[config.mk]
export PLATFORM = asap7
export DESIGN_NAME = mem_access
export DESIGN_NICKNAME = d
export VERILOG_FILES = /design/src/rtl/riscv_pkg.sv /design/src/rtl/mem_load_align.sv /design/src/rtl/mem_access.sv
export SDC_FILE = /design/constraint.sdc
export NUM_CORES = 1
export LEC_CHECK = 0
export BUFFER_PORTS_ARGS = -buffer_cell BUFx2_ASAP7_75t_R
export CAP_MARGIN = 20
export CORE_MARGIN = 2
export CORE_UTILIZATION = 24
export CORNER = TC
export DETAILED_ROUTE_END_ITERATION = 8
export GPL_ROUTABILITY_DRIVEN = 0
export PLACE_DENSITY = 0.53
export SKIP_LAST_GASP = 1
export SLEW_MARGIN = 20
export SYNTH_ARGS = -nofsm -noshare
export SYNTH_HDL_FRONTEND = slang
export SYNTH_SLANG_ARGS = --single-unit
export TNS_END_PERCENT = 20
[constraint.sdc]
# times in ps, capacitances in fF
create_clock -name CLK -period 680 [get_ports CLK]
set_input_delay 170 -clock CLK [delete_from_list [all_inputs] [get_ports CLK]]
set_output_delay 170 -clock CLK [all_outputs]
set_load 1 [all_outputs]
[src/rtl/riscv_pkg.sv]
`default_nettype none
// ============================================================================
// riscv_pkg : shared opcodes, funct3 encodings and memory-stage FSM states
// Revision  : 1.0
// ============================================================================
package riscv_pkg;

  localparam logic [6:0] OP_LOAD  = 7'b0000011;
  localparam logic [6:0] OP_STORE = 7'b0100011;

  localparam logic [2:0] F3_LB  = 3'b000;
  localparam logic [2:0] F3_LH  = 3'b001;
  localparam logic [2:0] F3_LW  = 3'b010;
  localparam logic [2:0] F3_LD  = 3'b011;
  localparam logic [2:0] F3_LBU = 3'b100;
  localparam logic [2:0] F3_LHU = 3'b101;
  localparam logic [2:0] F3_LWU = 3'b110;

  localparam logic [2:0] F3_SB = 3'b000;
  localparam logic [2:0] F3_SH = 3'b001;
  localparam logic [2:0] F3_SW = 3'b010;
  localparam logic [2:0] F3_SD = 3'b011;

  typedef enum logic [1:0] {
    IDLE  = 2'd0,
    WAIT  = 2'd1,
    DRAIN = 2'd2
  } mem_state_t;

endpackage
`default_nettype wire

[src/rtl/mem_load_align.sv]
`default_nettype none
// ============================================================================
// mem_load_align : shifts a doubleword to its byte lane, sign/zero-extends
// Revision       : 1.0
// ============================================================================
module mem_load_align
  import riscv_pkg::*;
(
  input  logic [63:0] rdata,
  input  logic [2:0]  lane,
  input  logic [2:0]  funct3,
  output logic [63:0] result
);

  logic [63:0] w_sh;

  assign w_sh = rdata >> {lane, 3'b000};

  always_comb begin
    result = w_sh;
    case (funct3)
      F3_LB:   result = {{56{w_sh[7]}},  w_sh[7:0]};
      F3_LBU:  result = {56'd0,          w_sh[7:0]};
      F3_LH:   result = {{48{w_sh[15]}}, w_sh[15:0]};
      F3_LHU:  result = {48'd0,          w_sh[15:0]};
      F3_LW:   result = {{32{w_sh[31]}}, w_sh[31:0]};
      F3_LWU:  result = {32'd0,          w_sh[31:0]};
      default: result = w_sh;
    endcase
  end

endmodule
`default_nettype wire

[src/rtl/mem_access.sv]
`default_nettype none
// ============================================================================
// mem_access : RV64 memory-access stage with req/ack data port and timeout
// Revision   : 1.0
// ============================================================================
module mem_access
  import riscv_pkg::*;
#(
  parameter int TIMEOUT = 64
) (
  input  logic        CLK,
  input  logic        RESET,
  input  logic        MEM_V,
  input  logic        MEM_FLUSH,
  input  logic [31:0] MEM_IR,
  input  logic [63:0] MEM_SR2,
  input  logic [63:0] MEM_NPC,
  input  logic [63:0] MEM_ALU_RESULT,
  input  logic [63:0] MEM_CSRFD,
  input  logic [63:0] MEM_RFD,
  input  logic        MEM_PC_MUX,
  input  logic [4:0]  MEM_DRID,
  input  logic        MEM_ECALL,
  output logic        MEM_STALL,
  output logic        DMEM_REQ,
  output logic        DMEM_WE,
  output logic [63:0] DMEM_ADDR,
  output logic [63:0] DMEM_WDATA,
  output logic [7:0]  DMEM_WSTRB,
  input  logic        DMEM_ACK,
  input  logic [63:0] DMEM_RDATA,
  input  logic        DMEM_ERR,
  output logic        WB_V,
  output logic [63:0] WB_MEM_RESULT,
  output logic [63:0] WB_NPC,
  output logic [63:0] WB_ALU_RESULT,
  output logic [63:0] WB_CSRFD,
  output logic [63:0] WB_RFD,
  output logic [31:0] WB_IR,
  output logic        WB_PC_MUX,
  output logic [4:0]  WB_DRID,
  output logic        WB_ECALL,
  output logic        MEM_LAM,
  output logic        MEM_LAF,
  output logic        MEM_SAM,
  output logic        MEM_SAF
);

  mem_state_t  r_state;
  logic [7:0]  r_cnt;

  logic [2:0]  w_funct3;
  logic [2:0]  w_lane;
  logic [2:0]  w_align_mask;
  logic [7:0]  w_size_mask;
  logic        w_is_load, w_is_store, w_is_mem;
  logic        w_bad_f3, w_misal, w_memop, w_timeout;
  logic        w_idle, w_wait, w_drain;
  logic        w_go_wait, w_wait_end, w_mem_done, w_bus_fault, w_acc_fault, w_wb_v;
  logic [63:0] w_load_data;

  assign w_funct3   = MEM_IR[14:12];
  assign w_lane     = MEM_ALU_RESULT[2:0];
  assign w_is_load  = (MEM_IR[6:0] == OP_LOAD);
  assign w_is_store = (MEM_IR[6:0] == OP_STORE);
  assign w_is_mem   = w_is_load || w_is_store;

  always_comb begin
    w_align_mask = 3'b111;
    w_size_mask  = 8'hFF;
    case (w_funct3[1:0])
      2'b00:   begin w_align_mask = 3'b000; w_size_mask = 8'h01; end
      2'b01:   begin w_align_mask = 3'b001; w_size_mask = 8'h03; end
      2'b10:   begin w_align_mask = 3'b011; w_size_mask = 8'h0F; end
      default: begin w_align_mask = 3'b111; w_size_mask = 8'hFF; end
    endcase
  end

  assign w_bad_f3 = (w_is_load && (w_funct3 == 3'b111)) || (w_is_store && w_funct3[2]);
  assign w_misal  = w_is_mem && !w_bad_f3 && (|(w_lane & w_align_mask));
  assign w_memop  = MEM_V && !MEM_FLUSH && w_is_mem && !w_bad_f3 && !w_misal;

  assign w_idle    = (r_state == IDLE);
  assign w_wait    = (r_state == WAIT);
  assign w_drain   = (r_state == DRAIN);
  assign w_timeout = (r_cnt == 8'(TIMEOUT - 1));

  assign w_go_wait   = w_idle && w_memop && !DMEM_ACK;
  assign w_wait_end  = DMEM_ACK || w_timeout;
  assign w_mem_done  = (w_idle && w_memop && DMEM_ACK) || (w_wait && w_wait_end);
  // Without an ack the only way to finish is the timeout, which is a fault.
  assign w_bus_fault = DMEM_ACK ? DMEM_ERR : 1'b1;
  assign w_acc_fault = w_bad_f3 || (w_mem_done && w_bus_fault);
  assign w_wb_v      = (w_idle && MEM_V && !MEM_FLUSH && !w_go_wait) ||
                       (w_wait && !MEM_FLUSH && w_wait_end);

  assign MEM_STALL  = RESET && (w_go_wait || (w_wait && !w_wait_end) || w_drain);
  assign DMEM_REQ   = RESET && ((w_idle && w_memop) || w_wait || w_drain);
  assign DMEM_WE    = DMEM_REQ && w_is_store;
  assign DMEM_WSTRB = DMEM_WE ? (w_size_mask << w_lane) : 8'h00;
  assign DMEM_ADDR  = {MEM_ALU_RESULT[63:3], 3'b000};
  assign DMEM_WDATA = MEM_SR2 << {w_lane, 3'b000};

  mem_load_align u_align (
    .rdata  (DMEM_RDATA),
    .lane   (w_lane),
    .funct3 (w_funct3),
    .result (w_load_data)
  );

  always_ff @(posedge CLK or negedge RESET) begin
    if (!RESET) begin
      r_state <= IDLE;
      r_cnt   <= 8'd0;
    end else begin
      case (r_state)
        IDLE: begin
          if (w_go_wait) begin
            r_state <= WAIT;
            r_cnt   <= 8'd1;
          end
        end
        WAIT: begin
          if (w_wait_end) begin
            r_state <= IDLE;
            r_cnt   <= 8'd0;
          end else begin
            r_state <= MEM_FLUSH ? DRAIN : WAIT;
            r_cnt   <= r_cnt + 8'd1;
          end
        end
        DRAIN: begin
          if (w_wait_end) begin
            r_state <= IDLE;
            r_cnt   <= 8'd0;
          end else begin
            r_cnt   <= r_cnt + 8'd1;
          end
        end
        default: begin
          r_state <= IDLE;
          r_cnt   <= 8'd0;
        end
      endcase
    end
  end

  always_ff @(posedge CLK or negedge RESET) begin
    if (!RESET) begin
      WB_V          <= 1'b0;
      WB_MEM_RESULT <= 64'd0;
      WB_NPC        <= 64'd0;
      WB_ALU_RESULT <= 64'd0;
      WB_CSRFD      <= 64'd0;
      WB_RFD        <= 64'd0;
      WB_IR         <= 32'd0;
      WB_PC_MUX     <= 1'b0;
      WB_DRID       <= 5'd0;
      WB_ECALL      <= 1'b0;
      MEM_LAM       <= 1'b0;
      MEM_LAF       <= 1'b0;
      MEM_SAM       <= 1'b0;
      MEM_SAF       <= 1'b0;
    end else begin
      WB_V          <= w_wb_v;
      WB_MEM_RESULT <= (w_wb_v && w_is_load && w_mem_done && !w_bus_fault) ? w_load_data : 64'd0;
      WB_NPC        <= MEM_NPC;
      WB_ALU_RESULT <= MEM_ALU_RESULT;
      WB_CSRFD      <= MEM_CSRFD;
      WB_RFD        <= MEM_RFD;
      WB_IR         <= MEM_IR;
      WB_PC_MUX     <= MEM_PC_MUX;
      WB_DRID       <= MEM_DRID;
      WB_ECALL      <= MEM_ECALL;
      MEM_LAM       <= w_wb_v && w_is_load  && w_misal;
      MEM_LAF       <= w_wb_v && w_is_load  && w_acc_fault;
      MEM_SAM       <= w_wb_v && w_is_store && w_misal;
      MEM_SAF       <= w_wb_v && w_is_store && w_acc_fault;
    end
  end

endmodule
`default_nettype wire

==> results of run 1 <==
## worst register-to-register path, stage by stage, from the launching register on
cell,delay (ps)
DFFASRHQNx1,87
OR4x1,57
OA31x2,37
OR2x2,31
OAI21x1,13
AND4x1,36
BUFx10,28
OA21x2,93
## metrics by stage
step	total power, mW	cells
6_report	1.31	3221
3_5_place_dp	0.810	3179
2_1_floorplan	0.678	2085
5_1_grt	1.35	3221
4_1_cts	1.32	3221
3_3_place_gp	0.809	3179
## placed cells by master (no fill, tap or decap), drive strengths merged, types with 3 or more instances in the layout
cell and instances:
DFFASRHQN 374, AO21 98, OAI22 24, OR3 7, OAI21 17, OA211 71, OR2 13, BUF 983
INV 440, CKINVDC 4, AND2 122, AO22 8, NOR2 34, AND3 36, AOI21 57, NAND2 99
TIELO 3, OA21 126, AND4 4, TIEHI 374, OR4 4, OR5 3, AOI211 16
## routing by layer
layer | part of all wire [%] | GRT usage [%]
M7 | 0.0090 | 0
M6 | 0 | 0
M5 | 7.5 | 4.09
M4 | 17 | 7.78
M3 | 44 | 18.5
M2 | 31 | 17.6
## state kept, by name (all words and copies together), names as in the netlist
register	cells
MEM_LAF	1
MEM_LAM	1
MEM_SAF	1
MEM_SAM	1
WB_ALU_RESULT	64
WB_CSRFD	64
WB_DRID	5
WB_ECALL	1
WB_IR	32
WB_MEM_RESULT	64
WB_NPC	64
WB_PC_MUX	1
WB_RFD	64
WB_V	1
r_cnt	8
r_state	2
## cell usage after synthesis (4+ instances only)
master	number	area (um2)
OAI22x1	24	3.50
NOR2x1	34	2.97
BUFx2	139	10.1
NAND2x1	99	8.66
AND4x1	4	0.408
OR2x2	13	1.14
AOI211x1	16	2.80
OR4x1	4	0.408
AOI21x1	57	6.65
AND2x2	121	10.6
BUFx3	9	0.787
DFFASRHQNx1	374	142
INVx1	430	18.8
OA211x2	71	8.28
AND3x1	36	3.15
AO21x1	97	8.49
BUFx6f	9	1.31
AO22x1	8	1.05
OA21x2	126	12.9
OAI21x1	17	1.98
OR3x1	7	0.612
## layout make-up
class / count / area share (%)
tie cells: 377 / 4.82
clock inverters: 14 / 0.682
flip-flops and latches: 374 / 41.4
well taps: 296 / 2.52
multi-input cells: 747 / 22.1
clock buffers: 28 / 2.25
inverters: 430 / 5.52
repair buffers: 955 / 20.7
## logic make-up (layout without fill, tap and decap cells)
logic type,Yosys count,in the layout,synth area share (%)
buf+inv,587,1427,12.5
flops,374,374,57.1
simple gates,323,323,11.5
other cells,2,377,0.0352
xor+xnor,2,2,0.129
compound gates,422,422,18.7
## power by group
| group | internal (mW) | switching, mW |
|---|---|---|
| clock network | 0.253 | 0.258 |
| registers | 0.507 | 0.0118 |
| logic | 0.125 | 0.152 |
## how the worst min path moves through the flow
| stage | startpoint | to | slack [ps] |
|---|---|---|---|
| after floorplan | r_cnt[5] | r_cnt[5] | 68 |
| after global placement | r_cnt[5] | r_cnt[5] | 71 |
| after detailed placement | r_cnt[5] | r_cnt[5] | 71 |
| after CTS | MEM_NPC[33] | WB_NPC[33] | 59 |
| after global routing | MEM_RFD[41] | WB_RFD[41] | 58 |
| final | MEM_NPC[26] | WB_NPC[26] | 69 |
==> impl_metrics.py, run 1 <==
metrics = {
    "worst_setup_path": {
        "r2r-start": "r_cnt[0]",
        "max_stage_delay_ps": 69,
        "critPathMaxFanout": 8,
        "slowest_stage": "OR5x1",
        "startpoint": "MEM_IR[1]",
        "cp-start-kind": "input port",
        "cp.arrival_ps": 456,
        "r2r_cells": 7,
        "r2r_end": "WB_MEM_RESULT[12]",
        "worst-path-stages": 8,
        "endpoint": "DMEM_WSTRB[3]",
        "path_common_cell": "BUFx2",
        "required_ps": 510,
        "worstPathCellList": "BUFx2 > NAND2x1 > OR5x1 > OR4x1 > AOI211x1 > AND2x2 > OA21x2 > BUFx2",
        "setup.worst_path.class": "in -> out",
        "end_kind": "output pin",
        "rrSetupSlack_ps": 272,
        "cp_num_buf_inv": 2,
        "path_delay_family": "simple AND/OR/NAND/NOR gates",
    },
    "min_path": {
        "worstHoldPathCells": 1,
        "hp-class": "in -> reg",
    },
    "detailed_routing": {
        "postRouteAntennaNets": 0,
        "m3_length_um": 4910,
        "m2_length_um": 3450,
        "drt-wirelength-per-cell_um": 3.45,
        "first_pass_iters": 4,
        "drc": 0,
        "drtIter0Drc": 471,
        "via_per_inst": 6.30,
        "wl_um": 11100,
        "dr_wl_m4_um": 1910,
        "vias": 20300,
    },
    "sta": {
        "slew_headroom_pct": 23.2,
        "worst_slew_pin_slew_ps": 246,
        "setup_viol": 0,
        "finalCritPeriodShare_pct": 92.0,
        "final_hold_viol_count": 0,
        "fmax_ghz": 1.60,
        "final.setup.worst_slack_ps": 54.5,
        "finalMaxSlewViolations": 0,
        "rsz0062_at_grt": "no",
        "period_minus_slack_ps": 626,
        "whs_ps": 68.9,
        "setup_tns_ps": 0,
        "skew_ps": 11.1,
    },
    "global_routing": {
        "grt_pass1_vias": 18200,
        "grt_max_degree": 109,
        "grt_overflow": 0,
        "grt_usage_pct": 9.69,
        "grt_pass1_wl_um": 14700,
    },
    "layout": {
        "seq_area_um2": 142,
        "num-nets-final": 3337,
        "fin_area_um2": 342,
        "fin_util_pct": 33.5,
        "fill_cells": 5212,
        "syn_to_final_growth_pct": 37.7,
        "diodes": 0,
        "drive_above_1_share_pct": 45.7,
        "multi_input_area_um2": 75.5,
    },
    "synthesis": {
        "synthArstFlopShare_pct": 100,
        "ys.flop_type": "DFFASRHQNx1",
        "seq_area_frac_synth_pct": 57.1,
        "synth_area_um2": 248,
        "ys_warn_count": 1,
        "ys_ff_latch": 374,
        "synthesis.instances": 1710,
        "synth.avg_cell_area_um2": 0.145,
        "synth.distinct_cells": 34,
    },
    "cts": {
        "cts_num_sinks": 374,
        "clkSlewWorstSetupHoldPaths_ps": 18,
        "cts.repair.resized": 0,
        "post-cts-setup-buffers": 0,
        "cts_hold_buffers": 0,
        "cts_tree": "built",
        "clock_latency_ps": 99,
        "clk_path_buf_depth": 3,
        "cts_root_buffer": "BUFx8",
        "cts-htree-levels": 1,
        "cts_inserted_buffers": 23,
    },
    "die": {
        "die-area_um2": 1310,
        "rows": 118,
        "core_um2": 1020,
        "ios": 932,
        "start_util_pct": 24.3,
        "die_width_um": 36.2,
        "die_h_um": 36.2,
    },
    "placement": {
        "dpl.hpwl_um": 9390,
        "dp_worst_setup_slack_ps": 55.1,
        "post_dp_cell_area_um2": 332,
        "portBuffers": 928,
    },
    "power_and_ir_drop": {
        "vdd_ir_drop_max_mv": 2.84,
        "p_leak_nw": 232,
        "power.density_nw_per_um2": 3820,
    },
    "outcome": {
        "outcome": "complete, no violations",
    },
    "job": {
        "drv_cap": 0,
    },
}
(Power assumes the default switching activity.)
==> inputs of run 2 (changes only) <==
--- a/config.mk
+++ b/config.mk
@@ -12,7 +12,6 @@
 export CORNER = TC
 export DETAILED_ROUTE_END_ITERATION = 8
 export GPL_ROUTABILITY_DRIVEN = 0
-export PLACE_DENSITY = 0.53
 export SKIP_LAST_GASP = 1
 export SLEW_MARGIN = 20
 export SYNTH_ARGS = -nofsm -noshare
==> impl_metrics.py, run 2 (synthesis results as in run 1) <==
metrics = {
    "outcome": {
        "outcome": "complete, no violations",
    },
    "global_routing": {
        "grt_pass1_wl_um": 15000,
        "grt_usage_pct": 9.96,
        "grt_pass1_vias": 18200,
        "grt_max_degree": 119,
        "grt_overflow": 0,
    },
    "die": {
        "die-area_um2": 1310,
        "core_um2": 1020,
        "start_util_pct": 24.3,
        "die_h_um": 36.2,
        "die_width_um": 36.2,
        "ios": 932,
        "rows": 118,
    },
    "cts": {
        "cts_hold_buffers": 0,
        "clock_latency_ps": 100,
        "cts_root_buffer": "BUFx8",
        "cts-htree-levels": 1,
        "cts.repair.resized": 0,
        "cts_num_sinks": 374,
        "cts_inserted_buffers": 23,
        "post-cts-setup-buffers": 0,
        "cts_tree": "built",
        "clk_path_buf_depth": 3,
        "clkSlewWorstSetupHoldPaths_ps": 20,
    },
    "worst_setup_path": {
        "slowest_stage": "OR4x1",
        "max_stage_delay_ps": 48,
        "r2r-start": "r_cnt[0]",
        "startpoint": "MEM_IR[12]",
        "cp.arrival_ps": 449,
        "rrSetupSlack_ps": 253,
        "r2r_end": "WB_MEM_RESULT[25]",
        "worstPathCellList": "BUFx2 > OR2x2 > AO22x1 > OR4x1 > AOI211x1 > AND2x2 > OA21x2 > BUFx2",
        "path_common_cell": "BUFx2",
        "r2r_cells": 7,
        "setup.worst_path.class": "in -> out",
        "required_ps": 510,
        "end_kind": "output pin",
        "cp-start-kind": "input port",
        "critPathMaxFanout": 14,
        "endpoint": "DMEM_WSTRB[3]",
    },
    "layout": {
        "final_common_cell": "BUFx2",
        "diodes": 0,
        "num-nets-final": 3338,
        "drive_above_1_share_pct": 45.7,
        "syn_to_final_growth_pct": 37.7,
        "layout_common_cells": "BUFx2, INVx1, DFFASRHQNx1, TIEHIx1, OA21x2",
        "fill_cells": 5006,
    },
    "sta": {
        "setup_tns_ps": 0,
        "worst_slew_pin_slew_ps": 292,
        "final.setup.worst_slack_ps": 61.0,
        "period_minus_slack_ps": 619,
        "slew_headroom_pct": 8.89,
        "final_hold_viol_count": 0,
        "finalCritPeriodShare_pct": 91.0,
        "whs_ps": 67.7,
        "finalMaxSlewViolations": 0,
        "rsz0062_at_grt": "no",
        "fmax_ghz": 1.62,
        "setup_viol": 0,
        "skew_ps": 10.4,
    },
    "detailed_routing": {
        "postRouteAntennaNets": 0,
        "vias": 20500,
        "drc": 0,
        "first_pass_iters": 4,
        "via_per_inst": 6.37,
        "drt-wirelength-per-cell_um": 3.54,
        "drtIter0Drc": 498,
        "wl_um": 11400,
    },
    "placement": {
        "dp_worst_setup_slack_ps": 67.5,
        "dpl.hpwl_um": 9750,
        "portBuffers": 928,
    },
    "min_path": {
        "worstHoldStart": "MEM_CSRFD[57]",
        "hp-class": "in -> reg",
    },
    "power_and_ir_drop": {
        "p_total_mw": 1.32,
        "p_leak_nw": 232,
        "vdd_ir_drop_max_mv": 3.09,
        "power.density_nw_per_um2": 3850,
    },
    "job": {
        "drv_cap": 0,
    },
}
## run 2: changes by cell type in the layout (fill, tap and decap cells not counted), moves of 2 or more
cell	delta
BUFx10	+2
BUFx3	+4
INVx5	+2
BUFx6f	-6
BUFx8	+2
INVx3	-4
## run 2: area by class of cell
cell class	instances	area, um2	area share (%)
sequential	374	142	41.4
timing repair buffer	956	71.0	20.8
clock buffer	30	8.18	2.39
multi-input combinational	747	75.5	22.1
clock inverter	10	1.66	0.486
tie	377	16.5	4.82
tap	296	8.63	2.52
inverter	430	18.9	5.52
## run 2: routing by layer
layer | GRT usage (%) | wire length, um | vias up
M1 | - | - | 7191
M2 | 17.1 | 3250 | 11000
M3 | 20.0 | 5260 | 1781
M4 | 7.83 | 1980 | 514
M5 | 4.27 | 900 | 2
M6 | 0 | 0 | 0
M7 | 0 | 0 | -
## run 2: critical path, delay by kind of cell
family	cells	cell delay (ps)
AO/OA/AOI/OAI	3	103
buffers and inverters	2	53
AND/OR/NAND/NOR	3	117
## run 2: worst min-delay path by stage
| stage | endpoint | slack, ps | cells past startpoint |
|---|---|---|---|
| 5_1_grt | WB_NPC[22] | 58 | 1 |
| 4_1_cts | WB_NPC[49] | 55 | 1 |
| 2_1_floorplan | r_cnt[5] | 68 | 2 |
| 6_report | WB_CSRFD[57] | 68 | 1 |
| 3_3_place_gp | r_cnt[5] | 70 | 2 |
| 3_5_place_dp | r_cnt[5] | 70 | 2 |
## run 2: through the flow
step                instance area, um2  utilization (%)  instances
floorplan                          265                -       2085
global placement                   332             32.5       3179
detailed placement                 332             32.5       3179
CTS                                342             33.4       3219
global route                       342             33.5       3220
finish                             342             33.5       3220
## run 2: where the power goes
group | total, mW | switching, mW | internal, mW
combinational | 0.279 | 0.153 | 0.126
clock | 0.519 | 0.254 | 0.265
sequential | 0.519 | 0.0120 | 0.507
total | 1.32 | 0.419 | 0.898
==> inputs of run 3 (changes only) <==
--- a/config.mk
+++ b/config.mk
@@ -10,6 +10,7 @@
 export CORE_MARGIN = 2
 export CORE_UTILIZATION = 24
 export CORNER = TC
+export CTS_BUF_LIST = BUFx2_ASAP7_75t_R BUFx4_ASAP7_75t_R BUFx8_ASAP7_75t_R
 export DETAILED_ROUTE_END_ITERATION = 8
 export GPL_ROUTABILITY_DRIVEN = 0
 export SKIP_LAST_GASP = 1
==> impl_metrics.py, run 3 (synthesis results as in run 1) <==
metrics = {
    "layout": {
        "fill_cells": 5028,
        "layout_common_cells": "BUFx2, INVx1, DFFASRHQNx1, TIEHIx1, OA21x2",
        "drive_above_1_share_pct": 46.6,
        "final_common_cell": "BUFx2",
        "fin_util_pct": 33.8,
        "num-nets-final": 3363,
        "diodes": 0,
        "syn_to_final_growth_pct": 38.9,
    },
    "power_and_ir_drop": {
        "power.density_nw_per_um2": 3990,
        "p_leak_nw": 234,
        "vdd_ir_drop_max_mv": 2.48,
    },
    "sta": {
        "skew_ps": 6.19,
        "worst_slew_pin_slew_ps": 269,
        "period_minus_slack_ps": 624,
        "final_hold_viol_count": 0,
        "finalMaxSlewViolations": 0,
        "fmax_ghz": 1.60,
        "finalCritPeriodShare_pct": 91.7,
        "setup_viol": 0,
        "setup_tns_ps": 0,
        "slew_headroom_pct": 15.8,
        "rsz0062_at_grt": "no",
    },
    "detailed_routing": {
        "dr_wl_m4_um": 2060,
        "drt-wirelength-per-cell_um": 3.51,
        "m2_length_um": 3220,
        "postRouteAntennaNets": 0,
        "m3_length_um": 5250,
        "vias": 20700,
        "drc": 0,
        "first_pass_iters": 4,
        "drtIter0Drc": 498,
        "via_per_inst": 6.32,
        "wl_um": 11500,
    },
    "cts": {
        "cts_hold_buffers": 0,
        "clkSlewWorstSetupHoldPaths_ps": 14,
        "cts-htree-levels": 2,
        "cts_tree": "built",
        "clock_latency_ps": 92,
        "cts_inserted_buffers": 48,
        "cts_root_buffer": "BUFx8",
        "cts.repair.resized": 0,
        "cts_num_sinks": 374,
        "post-cts-setup-buffers": 0,
        "clk_path_buf_depth": 3,
    },
    "job": {
        "drv_cap": 0,
    },
    "worst_setup_path": {
        "setup.worst_path.class": "in -> out",
        "cp.arrival_ps": 454,
        "worstPathCellList": "BUFx4 > BUFx6f > OA211x2 > INVx1 > OA211x2 > AO21x1 > BUFx2",
        "cp-start-kind": "input port",
        "max_stage_delay_ps": 90,
        "critPathMaxFanout": 86,
        "slowest_stage": "OA211x2",
        "path_common_cell": "OA211x2",
        "end_kind": "output pin",
        "required_ps": 510,
    },
    "global_routing": {
        "grt_max_degree": 119,
        "grt_usage_pct": 10.1,
        "grt_pass1_vias": 18400,
        "grt_overflow": 0,
        "grt_pass1_wl_um": 15100,
    },
    "die": {
        "rows": 118,
        "start_util_pct": 24.3,
        "core_um2": 1020,
        "die-area_um2": 1310,
        "die_h_um": 36.2,
        "die_width_um": 36.2,
        "ios": 932,
    },
    "placement": {
        "dpl.hpwl_um": 9750,
        "portBuffers": 928,
    },
    "outcome": {
        "outcome": "complete, no violations",
    },
    "min_path": {
        "hp-class": "reg -> reg",
    },
}
[run 3: layer usage]
metal	global-route usage, %	up-vias	part of all wire, %
M7	0	-	0
M6	0	0	0.035
M5	4.59	6	8.1
M4	8.42	555	18
M3	20.0	1827	46
M2	16.9	11000	28
M1	-	7265	-
[run 3: worst paths after layout]
kind / start / endpoint / slack (ps) / depth (start not counted)
worst min register to register: r_cnt[5] / r_cnt[5] / 71 / 2
max in group asynchronous: RESET / WB_CSRFD[24] / 343 / 4
worst max register to register: r_cnt[0] / WB_MEM_RESULT[54] / 254 / 7
min in group asynchronous: RESET / WB_CSRFD[61] / 81 / 1
worst max-delay path: MEM_ALU_RESULT[0] / DMEM_WDATA[61] / 56 / 7
worst min-delay path: r_cnt[5] / r_cnt[5] / 71 / 2
[run 3: cell type report]
class                   count  area, um2  area share, %
clock buffers              71       11.2           3.24
clock inverters            18       1.60          0.465
inverters                 430       18.9           5.48
multi-input cells         747       75.5           21.9
flip-flops and latches    374        142           41.1
well taps                 296       8.63           2.50
tie cells                 377       16.5           4.78
repair buffers            956       71.0           20.6
[run 3: through the flow]
stage / worst slack (ps) / power [mW] / hold WS, ps / std cells / area (um2)
6_report: 56.2 / 1.38 / 71.0 / 3269 / 345
5_1_grt: 56.1 / 1.43 / 61.6 / 3269 / 345
4_1_cts: 65.1 / 1.39 / 64.0 / 3268 / 345
3_5_place_dp: 67.5 / 0.811 / 70.3 / 3179 / 332
3_3_place_gp: 65.2 / 0.810 / 69.9 / 3179 / 332
2_1_floorplan: 107 / 0.678 / 67.8 / 2085 / 265
[run 3: power by group]
| part | leakage (nW) | switching [mW] | internal [mW] | total, mW |
|---|---|---|---|---|
| Sequential | 64.3 | 0.0120 | 0.508 | 0.520 |
| Clock | 16.5 | 0.258 | 0.320 | 0.578 |
| Combinational | 154 | 0.153 | 0.126 | 0.279 |
[run 3: worst max-delay path: cells and delay by family]
family	cells	cell delay, ps
buffers and inverters	4	92
AOI/OAI and AO/OA	3	134
